**config.mk**
```make
export PLATFORM = ihp-sg13g2
export DESIGN_NAME = gp_cmd_decoder
export DESIGN_NICKNAME = d
export VERILOG_FILES = /design/src/rtl/gp_cmd_decoder.sv
export SDC_FILE = /design/constraint.sdc
export NUM_CORES = 1
export LEC_CHECK = 0
export BUFFER_PORTS_ARGS = -buffer_cell sg13g2_buf_2
export CORE_ASPECT_RATIO = 0.8
export CORE_MARGIN = 20
export CORE_UTILIZATION = 58
export DETAILED_ROUTE_END_ITERATION = 8
export PLACE_DENSITY = 0.88
export SLEW_MARGIN = 10
export SYNTH_ARGS = -nofsm -noshare
export SYNTH_HDL_FRONTEND = slang
export SYNTH_SLANG_ARGS = --single-unit
```
**constraint.sdc**
```tcl
create_clock -name clk -period 3.44 [get_ports clk]
set_clock_uncertainty 0.15 [all_clocks]
set_input_delay 0.172 -clock clk [delete_from_list [all_inputs] [get_ports clk]]
set_output_delay 0.172 -clock clk [all_outputs]
set_load 0.02 [all_outputs]
```
**src/rtl/gp_cmd_decoder.sv**
```systemverilog
// ============================================================================
// Module  : gp_cmd_decoder
// Brief   : Decodes the FIFO_GP command stream into FILL/LINE engine requests.
// Revision: 1.0
// ============================================================================
`default_nettype none

module gp_cmd_decoder #(
    parameter int COORD_W = 10,
    parameter int COLOR_W = 24
) (
    input  logic               clk,
    input  logic               rst,
    input  logic               GP_valid,
    input  logic [31:0]        fifo_GP_out,
    input  logic               fifo_stall,
    output logic               GP_stall,
    output logic               GP_interrupt,
    output logic               fill_valid,
    input  logic               fill_ready,
    output logic [COLOR_W-1:0] fill_color,
    output logic               line_valid,
    input  logic               line_ready,
    output logic [COLOR_W-1:0] line_color,
    output logic [COORD_W-1:0] line_x0,
    output logic [COORD_W-1:0] line_y0,
    output logic [COORD_W-1:0] line_x1,
    output logic [COORD_W-1:0] line_y1,
    output logic               gp_busy
);

    typedef enum logic [2:0] {
        S_IDLE      = 3'd0,
        S_DISCARD   = 3'd1,
        S_OPCODE    = 3'd2,
        S_LINE_P0   = 3'd3,
        S_LINE_P1   = 3'd4,
        S_FILL_WAIT = 3'd5,
        S_LINE_WAIT = 3'd6,
        S_STOP      = 3'd7
    } state_e;

    localparam logic [7:0] c_OP_STOP = 8'h00;
    localparam logic [7:0] c_OP_FILL = 8'h01;
    localparam logic [7:0] c_OP_LINE = 8'h02;

    state_e               state_q;
    logic                 fill_valid_q;
    logic                 line_valid_q;
    logic                 irq_q;
    logic [COLOR_W-1:0]   fill_color_q;
    logic [COLOR_W-1:0]   line_color_q;
    logic [COORD_W-1:0]   x0_q, y0_q, x1_q, y1_q;

    logic                 w_fetch;
    logic                 w_beat;
    logic [7:0]           w_opcode;
    logic [COORD_W-1:0]   w_pt_x;
    logic [COORD_W-1:0]   w_pt_y;

    // Fetch states are the only ones that pull words from FIFO_GP.
    assign w_fetch  = (state_q == S_DISCARD) || (state_q == S_OPCODE) ||
                      (state_q == S_LINE_P0) || (state_q == S_LINE_P1);
    assign w_beat   = w_fetch && !fifo_stall;
    assign w_opcode = fifo_GP_out[31:24];
    assign w_pt_x   = fifo_GP_out[16 +: COORD_W];
    assign w_pt_y   = fifo_GP_out[0 +: COORD_W];

    always_ff @(posedge clk) begin
        if (rst) begin
            state_q      <= S_IDLE;
            fill_valid_q <= 1'b0;
            line_valid_q <= 1'b0;
            irq_q        <= 1'b0;
            fill_color_q <= '0;
            line_color_q <= '0;
            x0_q         <= '0;
            y0_q         <= '0;
            x1_q         <= '0;
            y1_q         <= '0;
        end else if (GP_valid) begin
            // A new list aborts whatever is in flight, including a pending request.
            state_q      <= S_DISCARD;
            fill_valid_q <= 1'b0;
            line_valid_q <= 1'b0;
            irq_q        <= 1'b0;
        end else begin
            irq_q <= 1'b0;
            case (state_q)
                S_IDLE: ;
                S_DISCARD: begin
                    if (w_beat) state_q <= S_OPCODE;
                end
                S_OPCODE: begin
                    if (w_beat) begin
                        case (w_opcode)
                            c_OP_FILL: begin
                                fill_color_q <= fifo_GP_out[COLOR_W-1:0];
                                fill_valid_q <= 1'b1;
                                state_q      <= S_FILL_WAIT;
                            end
                            c_OP_LINE: begin
                                line_color_q <= fifo_GP_out[COLOR_W-1:0];
                                state_q      <= S_LINE_P0;
                            end
                            c_OP_STOP: begin
                                irq_q   <= 1'b1;
                                state_q <= S_STOP;
                            end
                            default: ;
                        endcase
                    end
                end
                S_LINE_P0: begin
                    if (w_beat) begin
                        x0_q    <= w_pt_x;
                        y0_q    <= w_pt_y;
                        state_q <= S_LINE_P1;
                    end
                end
                S_LINE_P1: begin
                    if (w_beat) begin
                        x1_q         <= w_pt_x;
                        y1_q         <= w_pt_y;
                        line_valid_q <= 1'b1;
                        state_q      <= S_LINE_WAIT;
                    end
                end
                S_FILL_WAIT: begin
                    if (fill_ready) begin
                        fill_valid_q <= 1'b0;
                        state_q      <= S_OPCODE;
                    end
                end
                S_LINE_WAIT: begin
                    if (line_ready) begin
                        line_valid_q <= 1'b0;
                        state_q      <= S_OPCODE;
                    end
                end
                S_STOP: begin
                    state_q <= S_IDLE;
                end
                default: state_q <= S_IDLE;
            endcase
        end
    end

    assign GP_stall     = !w_fetch;
    assign gp_busy      = (state_q != S_IDLE);
    assign GP_interrupt = irq_q;
    assign fill_valid   = fill_valid_q;
    assign fill_color   = fill_color_q;
    assign line_valid   = line_valid_q;
    assign line_color   = line_color_q;
    assign line_x0      = x0_q;
    assign line_y0      = y0_q;
    assign line_x1      = x1_q;
    assign line_y1      = y1_q;

endmodule

`default_nettype wire

```
==> results of run 1 <==
[flip-flops by register name (all words and copies together) (netlist names)]
register	cells
state_q	3
line_color	24
GP_interrupt	1
line_x1	10
line_x0	10
line_y0	10
line_valid	1
fill_color	24
fill_valid	1
line_y1	10
[timing repair]
| item | CTS | global route |
|---|---|---|
| hold endpoints to repair | 92 | 0 |
| hold buffers | 33 | 0 |
| endpoints found under the setup margin | 0 | 0 |
| setup buffers | 0 | 0 |
| resized for setup | 0 | 0 |
[Yosys cell counts]
cell      number
nor2_1        15
buf_4          3
or4_1          1
or2_2          1
nand2_2       50
nand2_1      130
buf_16         4
buf_2          1
nand3_1        3
a21oi_2       40
o21ai_1        4
nor4_2         2
nor4_1         4
inv_1          6
a22oi_1        1
nand2b_1       2
xnor2_1        1
nor3_1         2
and3_1         1
dfrbpq_1      94
nand4_1        3
a21oi_1       52
tiehi          1
buf_1         10
and2_1         2
buf_8         14
a221oi_1       2
nor2b_1        2
and4_1         2
[tightest hold or removal path, stage by stage]
cell     delay, ns
buf_2         0.05
or2_2         0.08
nor2_1        0.07
a21oi_1       0.09
nor3_1        0.04
[how the worst max path moves through the flow]
| stage | end | cells after the start |
|---|---|---|
| after floorplan | fill_color[0]$_SDFFE_PP0P_ | 7 |
| after global placement | fill_color[8]$_SDFFE_PP0P_ | 8 |
| after detailed placement | fill_color[8]$_SDFFE_PP0P_ | 8 |
| after CTS | line_x0[7]$_SDFFE_PP0P_ | 5 |
| after global routing | line_x0[7]$_SDFFE_PP0P_ | 5 |
| final | line_x0[7]$_SDFFE_PP0P_ | 5 |
[per-stage QoR]
step           hold WS (ns)  std cells  instance area, µm²  setup WS [ns]  total power, mW
5_1_grt              0.0527        730               10700           1.16             2.26
2_1_floorplan        0.0822        546                8980           2.07             1.55
3_5_place_dp          0.140        678                9770           1.44             1.58
4_1_cts              0.0469        730               10700           1.38             2.21
6_report             0.0663        730               10700           1.34             2.21
3_3_place_gp          0.134        678                9770           1.51             1.58
[cell families (layout without fill, tap and decap cells)]
family,after synthesis,count (layout),synth area share [%]
buffers and inverters,38,222,8.06
AND/OR/NAND/NOR,220,220,22.7
AO/OA/AOI/OAI,99,99,13.6
flip-flops,94,94,55.4
other,1,94,0.0874
XOR/XNOR,1,1,0.175
[routing by layer]
layer / vias up / global-route usage (%) / wire, µm
Metal5: - / 0 / 29
Metal4: 2 / 0.162 / 547
Metal3: 95 / 15.8 / 8430
Metal2: 1840 / 26.1 / 10400
Metal1: 2021 / - / -
[layout make-up]
type	count	area (µm²)
inverter	6	32.7
fill	553	2900
tie	94	682
clock buffer	17	392
sequential	94	4600
timing repair buffer	197	1970
multi-input combinational	320	3030
clock inverter	2	10.9
[power by group through the flow]
stage,Combinational (mW),Sequential (mW),Clock [mW]
final,0.105,1.49,0.623
after global routing,0.113,1.48,0.664
after CTS,0.0995,1.49,0.630
after detailed placement,0.0783,1.50,0
after global placement,0.0767,1.50,0
after floorplan,0.0469,1.50,0
==> results.md, run 1 <==
* Total GRT Usage at 10.2%
* Initial Utilization at 61.0%
* Worst-Margin Slew at 0.937 ns
* Die footprint at 25600 µm²
* Combinational fraction of design power at 4.7%
* Clock power frac at 28.2%
* Startpoint Class: flip-flop
* Commonest non-fill, non-tap cells in the layout: nand2_1, buf_2, dfrbpq_1, tiehi, a21oi_1
* Crit end category: flip-flop
* GR Overflow Total at 0
* Final wirelength at 19400 µm
* Max cap viols at 0
* Yosys warnings at 1
* Slew Limit Fails at 0
* Worst reg2reg endpoint: line_x0[7]$_SDFFE_PP0P_
* Worst Hold Class: in -> reg
* Avg WL per Cell at 26.5 µm
* Chip Width at 174 µm
* Critical path arrival at 2.16 ns
* Hold Crit Start: fifo_GP_out[31]
* Maximum vdd drop at 1950 µV
* Tap cell count at 0
* # clock sinks at 94
* Final design utilization at 78.7%
* RSZ-0062 raised after global routing: false
* Worst skew pair latency at 0.33 ns
* R2R Path Start: state_q[0]$_SDFFE_PP0P_
* Placement Rows at 27
* Fin. Hold Viols at 0
* Final period demand of the worst path at 2.10 ns
* CP Cell Sequence: inv_1, nor4_1, nand2_1, a21oi_1, dlygate4sd3_1
* IO Count at 131
* Core Box Area at 13600 µm²
* Setup-failing EPs final at 0
* Avg Synthesized Cell Area at 18.3 µm²
* Crit-path leading delay family: simple AND/OR/NAND/NOR gates
* Peak fanout along the critical path at 8
* Drc violations at 0
* CP bufs+invs at 2
* Synth area leader: dfrbpq_1
* Fin nets at 768
* Largest net degree at the start of global routing at 17
* Level count of the clock H-tree at 4
* Number of register bits inferred by synthesis at 94
* Hold Path Sink: state_q[2]$_SDFFE_PP0P_
* Status: finished, violations left
* Post-Syn Area at 8310 µm²
* Max Buffers Root-to-Sink at 2
* Distinct cell type count after synthesis at 29
* Largest cells by area after synthesis: dfrbpq_1, nand2_1, a21oi_2, nand2_2, a21oi_1
* Post-route clock period utilization at 61.0%
* Vias in the first global route at 4124
* ANT cells at 0
* Cell count after synthesis at 453
* Vias at 3958
* CP max stage cell: nor4_1
* Sequential area share after synthesis at 55.4%
* DP HPWL at 14700 µm
* Worst R2R Path Depth at 5
* CTS buffer count at 17
* Max Freq at 477 MHz
* Area grow syn2layout at 29.0%
* Clock transition at path regs at 0.04 ns
* Seq pwr share at 67.1%
* Relative slew slack at 62.6%
* P_sw at 0.339 mW
* Detailed-route vias per instance at 5.42
* Worst path required time at 3.51 ns
* Power Density at 207 nW/µm²
* Max-fanout violation count at 1
* Antenna-violating nets left at 0
* Final setup TNS at 0 ns
* Slowest stage delay, CP at 0.78 ns
* Iter 0 DRT Violations at 320
* Top cell type's share of synthesized area at 55.4%
* First-pass GRT wire length at 29400 µm
* Critical Path Start: state_q[0]$_SDFFE_PP0P_
* I/O Buffers at 130
* First-pass detailed-route iteration total at 4
* Critical path class: reg -> reg
* Hold path depth at 5
* Failing checks: max-fanout violations
* CTS root buf: buf_4
* Pint at 1.87 mW
* CTS tree: done
* Pleak at 252 nW
* Reg2reg setup slack at 1.34 ns
* Sw frac at 15.3%
* Routability cong. at 0.569
* Die height at 147 µm
* Proportion of layout cells with a drive suffix above 1 at 32.9%
* Initial antenna violation count at 0
Note: power is estimated with default switching activity, not from simulation.
==> inputs of run 2 (changes only) <==
--- a/config.mk
+++ b/config.mk
@@ -8,9 +8,9 @@
 export BUFFER_PORTS_ARGS = -buffer_cell sg13g2_buf_2
 export CORE_ASPECT_RATIO = 0.8
 export CORE_MARGIN = 20
-export CORE_UTILIZATION = 58
+export CORE_UTILIZATION = 54
 export DETAILED_ROUTE_END_ITERATION = 8
-export PLACE_DENSITY = 0.88
+export PLACE_DENSITY = 0.83
 export SLEW_MARGIN = 10
 export SYNTH_ARGS = -nofsm -noshare
 export SYNTH_HDL_FRONTEND = slang
==> constraint.sdc (replaced) <==
create_clock -name clk -period 2.11 [get_ports clk]
set_clock_uncertainty 0.15 [all_clocks]
set_input_delay 0.1055 -clock clk [delete_from_list [all_inputs] [get_ports clk]]
set_output_delay 0.1055 -clock clk [all_outputs]
set_load 0.02 [all_outputs]
==> results.md, run 2 (synthesis results as in run 1) <==
* Detailed-route vias per instance at 5.30 (was 5.42)
* Status: finished, violations left (unchanged)
* Maximum vdd drop at 5110 µV (was 1950 µV)
* Final wirelength at 19200 µm (was 19400 µm)
* Worst R2R Path Depth at 6 (was 5)
* Metal2 wire length at 10400 µm (about the same)
* Worst skew pair latency at 0.34 ns (was 0.33 ns)
* Startpoint Class: input pin (was flip-flop)
* Max-fanout violation count at 1 (unchanged)
* Tot Pwr at 3.60 mW (was 2.21 mW)
* Iter 0 DRT Violations at 307 (was 320)
* Worst reg2reg endpoint: fill_color[0]$_SDFFE_PP0P_ (was line_x0[7]$_SDFFE_PP0P_)
* Fin cells at 739 (was 730)
* Core Box Area at 14600 µm² (was 13600 µm²)
* Vias in the first global route at 4024 (was 4124)
* Crit end category: flip-flop (unchanged)
* Placement Rows at 28 (was 27)
* Final setup TNS at 0 ns (unchanged)
* First-pass detailed-route iteration total at 4 (unchanged)
* Die footprint at 27000 µm² (was 25600 µm²)
* RSZ-0062 raised after global routing: false (unchanged)
* Final period demand of the worst path at 1.95 ns
* Tap cell count at 0 (unchanged)
* Peak fanout along the critical path at 7 (was 8)
* Post-CTS Setup Inserts at 0 (unchanged)
* Post-route clock period utilization at 92.5%
* Initial Utilization at 56.8% (was 61.0%)
* ANT cells at 0 (unchanged)
* Routability cong. at 0.545 (was 0.569)
* CTS tree: done (unchanged)
* I/O Buffers at 130 (unchanged)
* Proportion of layout cells with a drive suffix above 1 at 33.7% (was 32.9%)
* Commonest non-fill, non-tap cell in the layout: buf_2
* Avg WL per Cell at 25.9 µm (was 26.5 µm)
* Fin. Hold Viols at 0 (unchanged)
* Metal4 wire length at 557 µm (was 547 µm)
* Area grow syn2layout at 30.6% (was 29.0%)
* First-pass GRT wire length at 28500 µm (was 29400 µm)
* IO Count at 131 (unchanged)
* Antenna-violating nets left at 0 (unchanged)
* Vias at 3920 (was 3958)
* Max Freq at 512 MHz
* Reg2reg setup slack at 0.17 ns (was 1.34 ns)
* Worst path required time at 2.18 ns (was 3.51 ns)
* Max cap viols at 0 (unchanged)
* Max Buffers Root-to-Sink at 2 (unchanged)
* Die height at 151 µm (was 147 µm)
* Level count of the clock H-tree at 4 (unchanged)
* Critical path class: in -> reg (was reg -> reg)
* Chip Width at 179 µm (was 174 µm)
* WL Metal3 at 8200 µm (was 8430 µm)
* Drc violations at 0 (unchanged)
* DP HPWL at 14800 µm (was 14700 µm)
* CTS root buf: buf_4 (unchanged)
* Setup-failing EPs final at 0 (unchanged)
* Resized Gates After CTS at 0 (unchanged)
* CTS buffer count at 17 (unchanged)
* Critical path arrival at 2.02 ns (was 2.16 ns)
* DP Cell Count at 682 (was 678)
* Top Layer Used: Metal5 (unchanged)
* Largest net degree at the start of global routing at 17 (unchanged)
* Commonest non-fill, non-tap cells in the layout: buf_2, nand2_1, dfrbpq_1, tiehi, a21oi_1 (was nand2_1, buf_2, dfrbpq_1, tiehi, a21oi_1)
* Clock transition at path regs at 0.03 ns (was 0.04 ns)
* Fin nets at 777 (was 768)
* Total GRT Usage at 9.59% (was 10.2%)
* Failing checks: max-fanout violations (unchanged)
* GR Overflow Total at 0 (unchanged)
* Hold Crit Start: fill_ready (was fifo_GP_out[31])
* Relative slew slack at 77.3% (was 62.6%)
* Hold Path Sink: state_q[0]$_SDFFE_PP0P_ (was state_q[2]$_SDFFE_PP0P_)
* Pleak at 307 nW (was 252 nW)
* R2R Path Start: state_q[2]$_SDFFE_PP0P_ (was state_q[0]$_SDFFE_PP0P_)
* Worst Hold Class: in -> reg (unchanged)
* Initial antenna violation count at 0 (unchanged)
* Slew Limit Fails at 0 (unchanged)
* # clock sinks at 94 (unchanged)
* Hold path depth at 5 (unchanged)
* Power Density at 332 nW/µm² (was 207 nW/µm²)
* Worst-Margin Slew at 0.569 ns (was 0.937 ns)
==> run 2: cell types whose count changed in the layout (fill, tap and decap cells not counted), sizes merged <==
cell | previous run | this run
buf | 181 | 185
dlygate4sd3 | 33 | 38
==> run 2: through the flow <==
step	utilization [%]	setup slack [ns]	hold WS (ns)	area (µm²)
after CTS	74.1	0.202	0.0503	10800
final	74.1	0.158	0.0697	10800
after detailed placement	67.1	0.334	0.140	9820
after floorplan	-	0.807	0.0157	8980
after global routing	74.1	0.0595	0.0580	10800
after global placement	67.1	0.381	0.135	9820
==> run 2: cell type report <==
class,count,area (µm²)
Clock buffer,17,392
Clock inverter,2,10.9
Fill cell,645,3780
Inverter,6,32.7
Multi-Input combinational cell,320,3030
Sequential cell,94,4600
Tie cell,94,682
Timing Repair Buffer,206,2100
==> run 2: worst max path at each step <==
stage	startpoint	endpoint	slack [ns]	depth (start not counted)
2_1_floorplan	fifo_GP_out[26]	fill_color[0]$_SDFFE_PP0P_	0.81	7
3_3_place_gp	fifo_GP_out[26]	line_color[13]$_SDFFE_PP0P_	0.38	7
3_5_place_dp	fifo_GP_out[26]	line_color[13]$_SDFFE_PP0P_	0.33	7
4_1_cts	fifo_GP_out[29]	fill_color[0]$_SDFFE_PP0P_	0.20	8
5_1_grt	state_q[2]$_SDFFE_PP0P_	fill_color[0]$_SDFFE_PP0P_	0.06	6
6_report	fifo_GP_out[29]	fill_color[0]$_SDFFE_PP0P_	0.16	8
==> run 2: timing repair <==
item,in CTS,in global routing
hold buffers,38,0
endpoints found under the setup margin,0,0
hold endpoints to repair,94,0
==> run 2: routing by layer <==
layer	track usage, %	vias to the layer above
Metal4	0.103	4
Metal1	-	2042
Metal3	14.1	105
Metal5	0	-
Metal2	25.6	1769
==> run 2: power by group <==
| part | switching (mW) | internal, mW | total, mW |
|---|---|---|---|
| sequential | 0.00577 | 2.42 | 2.42 |
| combinational | 0.105 | 0.0700 | 0.175 |
| clock | 0.429 | 0.575 | 1.00 |
==> run 2: worst max-delay path, cell delays in order <==
cell and delay, ns:
dlygate4sd3_1 0.36, buf_2 0.07, or4_1 0.17, nor4_2 0.28
nand4_1 0.41, nand2_1 0.15, a21oi_2 0.08, dlygate4sd3_1 0.39
==> inputs of run 3 (changes only) <==
--- a/config.mk
+++ b/config.mk
@@ -10,7 +10,7 @@
 export CORE_MARGIN = 20
 export CORE_UTILIZATION = 54
 export DETAILED_ROUTE_END_ITERATION = 8
-export PLACE_DENSITY = 0.83
+export PLACE_DENSITY = 0.81
 export SLEW_MARGIN = 10
 export SYNTH_ARGS = -nofsm -noshare
 export SYNTH_HDL_FRONTEND = slang
==> constraint.sdc (replaced) <==
create_clock -name clk -period 1.9 [get_ports clk]
set_clock_uncertainty 0.15 [all_clocks]
set_input_delay 0.095 -clock clk [delete_from_list [all_inputs] [get_ports clk]]
set_output_delay 0.095 -clock clk [all_outputs]
set_load 0.02 [all_outputs]
==> results.md, run 3 (synthesis results as in run 1) <==
* Status: finished, violations left (unchanged)
* Failing checks: max-fanout violations (unchanged)
* Die footprint at 27000 µm² (unchanged)
* Area grow syn2layout at 30.7% (was 30.6%)
* Fin nets at 776 (was 777)
* ANT cells at 0 (unchanged)
* Antenna-violating nets left at 0 (unchanged)
* Pleak at 304 nW (was 307 nW)
* Startpoint Class: flip-flop (was input pin)
* Critical path class: reg -> reg (was in -> reg)
* Max Buffers Root-to-Sink at 2 (unchanged)
* Initial Utilization at 56.8% (unchanged)
* Worst skew pair latency at 0.33 ns (was 0.34 ns)
* CTS buffer count at 17 (unchanged)
* Hold path depth at 5 (unchanged)
* Seq pwr share at 67.3% (about the same)
* Max Freq at 592 MHz
* Drc violations at 0 (unchanged)
* Level count of the clock H-tree at 4 (unchanged)
* Crit end category: flip-flop (unchanged)
* Vias at 3889 (was 3920)
* Avg WL per Cell at 25.5 µm (was 25.9 µm)
* Final hold slack at 0.0509 ns (was 0.0697 ns)
* Placed Area at 9850 µm² (was 9820 µm²)
* Max cap viols at 0 (unchanged)
* Power Density at 368 nW/µm² (was 332 nW/µm²)
* Critical path arrival at 1.74 ns (was 2.02 ns)
* P_sw at 0.600 mW (was 0.539 mW)
* I/O Buffers at 130 (unchanged)
* Filler Cells Inserted at 664 (was 645)
* Largest net degree at the start of global routing at 17 (unchanged)
* First-pass detailed-route iteration total at 4 (unchanged)
* Resized Gates After CTS at 0 (unchanged)
* Post-route clock period utilization at 88.9%
* Peak fanout along the critical path at 8 (was 7)
* Setup-failing EPs final at 0 (unchanged)
* Detailed-route vias per instance at 5.27 (was 5.30)
* Clock transition at path regs at 0.03 ns (about the same)
* Final setup TNS at 0 ns (unchanged)
* GR Overflow Total at 0 (unchanged)
* CTS root buf: buf_4 (unchanged)
* Multi-input gate area at 3030 µm² (unchanged)
* DP HPWL at 14700 µm (was 14800 µm)
* Proportion of layout cells with a drive suffix above 1 at 33.1% (was 33.7%)
* Final period demand of the worst path at 1.69 ns
* Final wirelength at 18800 µm (was 19200 µm)
* Maximum vdd drop at 5530 µV (was 5110 µV)
* CTS tree: done (unchanged)
* IO Count at 131 (unchanged)
* Vias in the first global route at 4196 (was 4024)
* Worst Hold Class: in -> reg (unchanged)
* Slew Limit Fails at 0 (unchanged)
* Core Box Area at 14600 µm² (unchanged)
* Worst path required time at 1.95 ns (was 2.18 ns)
* DP Cell Count at 682 (unchanged)
* Relative slew slack at 87.6% (was 77.3%)
* Tap cell count at 0 (unchanged)
* Die height at 151 µm (unchanged)
* # clock sinks at 94 (unchanged)
* Fin cells at 738 (was 739)
* Worst-Margin Slew at 0.311 ns (was 0.569 ns)
* Chip Width at 179 µm (unchanged)
* Combinational fraction of design power at 4.8% (was 4.9%)
* Routability cong. at 0.546 (was 0.545)
* Register area at 4600 µm² (unchanged)
* Worst R2R Path Depth at 6 (unchanged)
* Fin. Hold Viols at 0 (unchanged)
* Initial antenna violation count at 0 (unchanged)
* Pint at 3.40 mW (was 3.06 mW)
* Finished Cell Area at 10900 µm² (was 10800 µm²)
* Clock power frac at 27.9% (about the same)
* Iter 0 DRT Violations at 272 (was 307)
* Max-fanout violation count at 1 (unchanged)
* Commonest non-fill, non-tap cells in the layout: nand2_1, buf_2, dfrbpq_1, tiehi, a21oi_1 (was buf_2, nand2_1, dfrbpq_1, tiehi, a21oi_1)
* Placement Rows at 28 (unchanged)
* First-pass GRT wire length at 28600 µm (was 28500 µm)
* Total GRT Usage at 9.47% (was 9.59%)
* Sw frac at 15.0% (about the same)
* RSZ-0062 raised after global routing: false (unchanged)
[run 3: changes by cell type in the layout (fill, tap and decap cells not counted), sizes merged]
cell	delta
dlygate4sd3	-1
[run 3: cell type report]
cell class              instances  area share [%]
flip-flops and latches         94            42.4
multi-input cells             320            27.9
repair buffers                205            19.4
tie cells                      94            6.28
clock buffers                  17            3.61
inverters                       6           0.301
clock inverters                 2           0.100
[run 3: final timing paths]
check	start	end	slack, ns
worst min register to register	line_y0[2]$_SDFFE_PP0P_	line_y0[2]$_SDFFE_PP0P_	0.15
worst min-delay path	fill_ready	state_q[0]$_SDFFE_PP0P_	0.05
worst max-delay path	state_q[1]$_SDFFE_PP0P_	fill_color[8]$_SDFFE_PP0P_	0.21
worst max register to register	state_q[1]$_SDFFE_PP0P_	fill_color[8]$_SDFFE_PP0P_	0.21
[run 3: critical path: stages, from the launching register on]
cell	delay, ns
dfrbpq_1	0.26
nand2b_1	0.14
nor4_2	0.27
and4_1	0.39
buf_4	0.21
nand2_2	0.07
a21oi_2	0.06
[run 3: repair_timing]
item                                    CTS  global route
hold buffers                             37             0
setup buffers                             0             0
endpoints found under the hold margin    94             0
endpoints found under the setup margin    0             0
[run 3: per-layer routing]
layer | global-route usage, % | up-vias | part of all wire [%] | wire, µm
Metal1 | - | 2031 | - | -
Metal2 | 23.9 | 1729 | 53 | 9930
Metal3 | 15.0 | 124 | 44 | 8320
Metal4 | 0.0861 | 5 | 2.7 | 513
Metal5 | 0 | - | 0.28 | 53
[run 3: per-stage QoR]
stage          total power [mW]  setup WS (ns)  util, %
2_1_floorplan              2.80          0.607        -
3_3_place_gp               2.86          0.258     67.3
3_5_place_dp               2.86          0.201     67.3
4_1_cts                    4.01          0.245     74.2
5_1_grt                    4.09          0.109     74.2
6_report                   4.00          0.211     74.2
[run 3: power groups by stage]
stage / Clock (mW) / Combinational [mW] / Sequential [mW]
after CTS: 1.14 / 0.185 / 2.69
after detailed placement: 0 / 0.144 / 2.72
final: 1.12 / 0.191 / 2.69
after global placement: 0 / 0.141 / 2.72
after global routing: 1.20 / 0.208 / 2.69
after floorplan: 0 / 0.0849 / 2.72
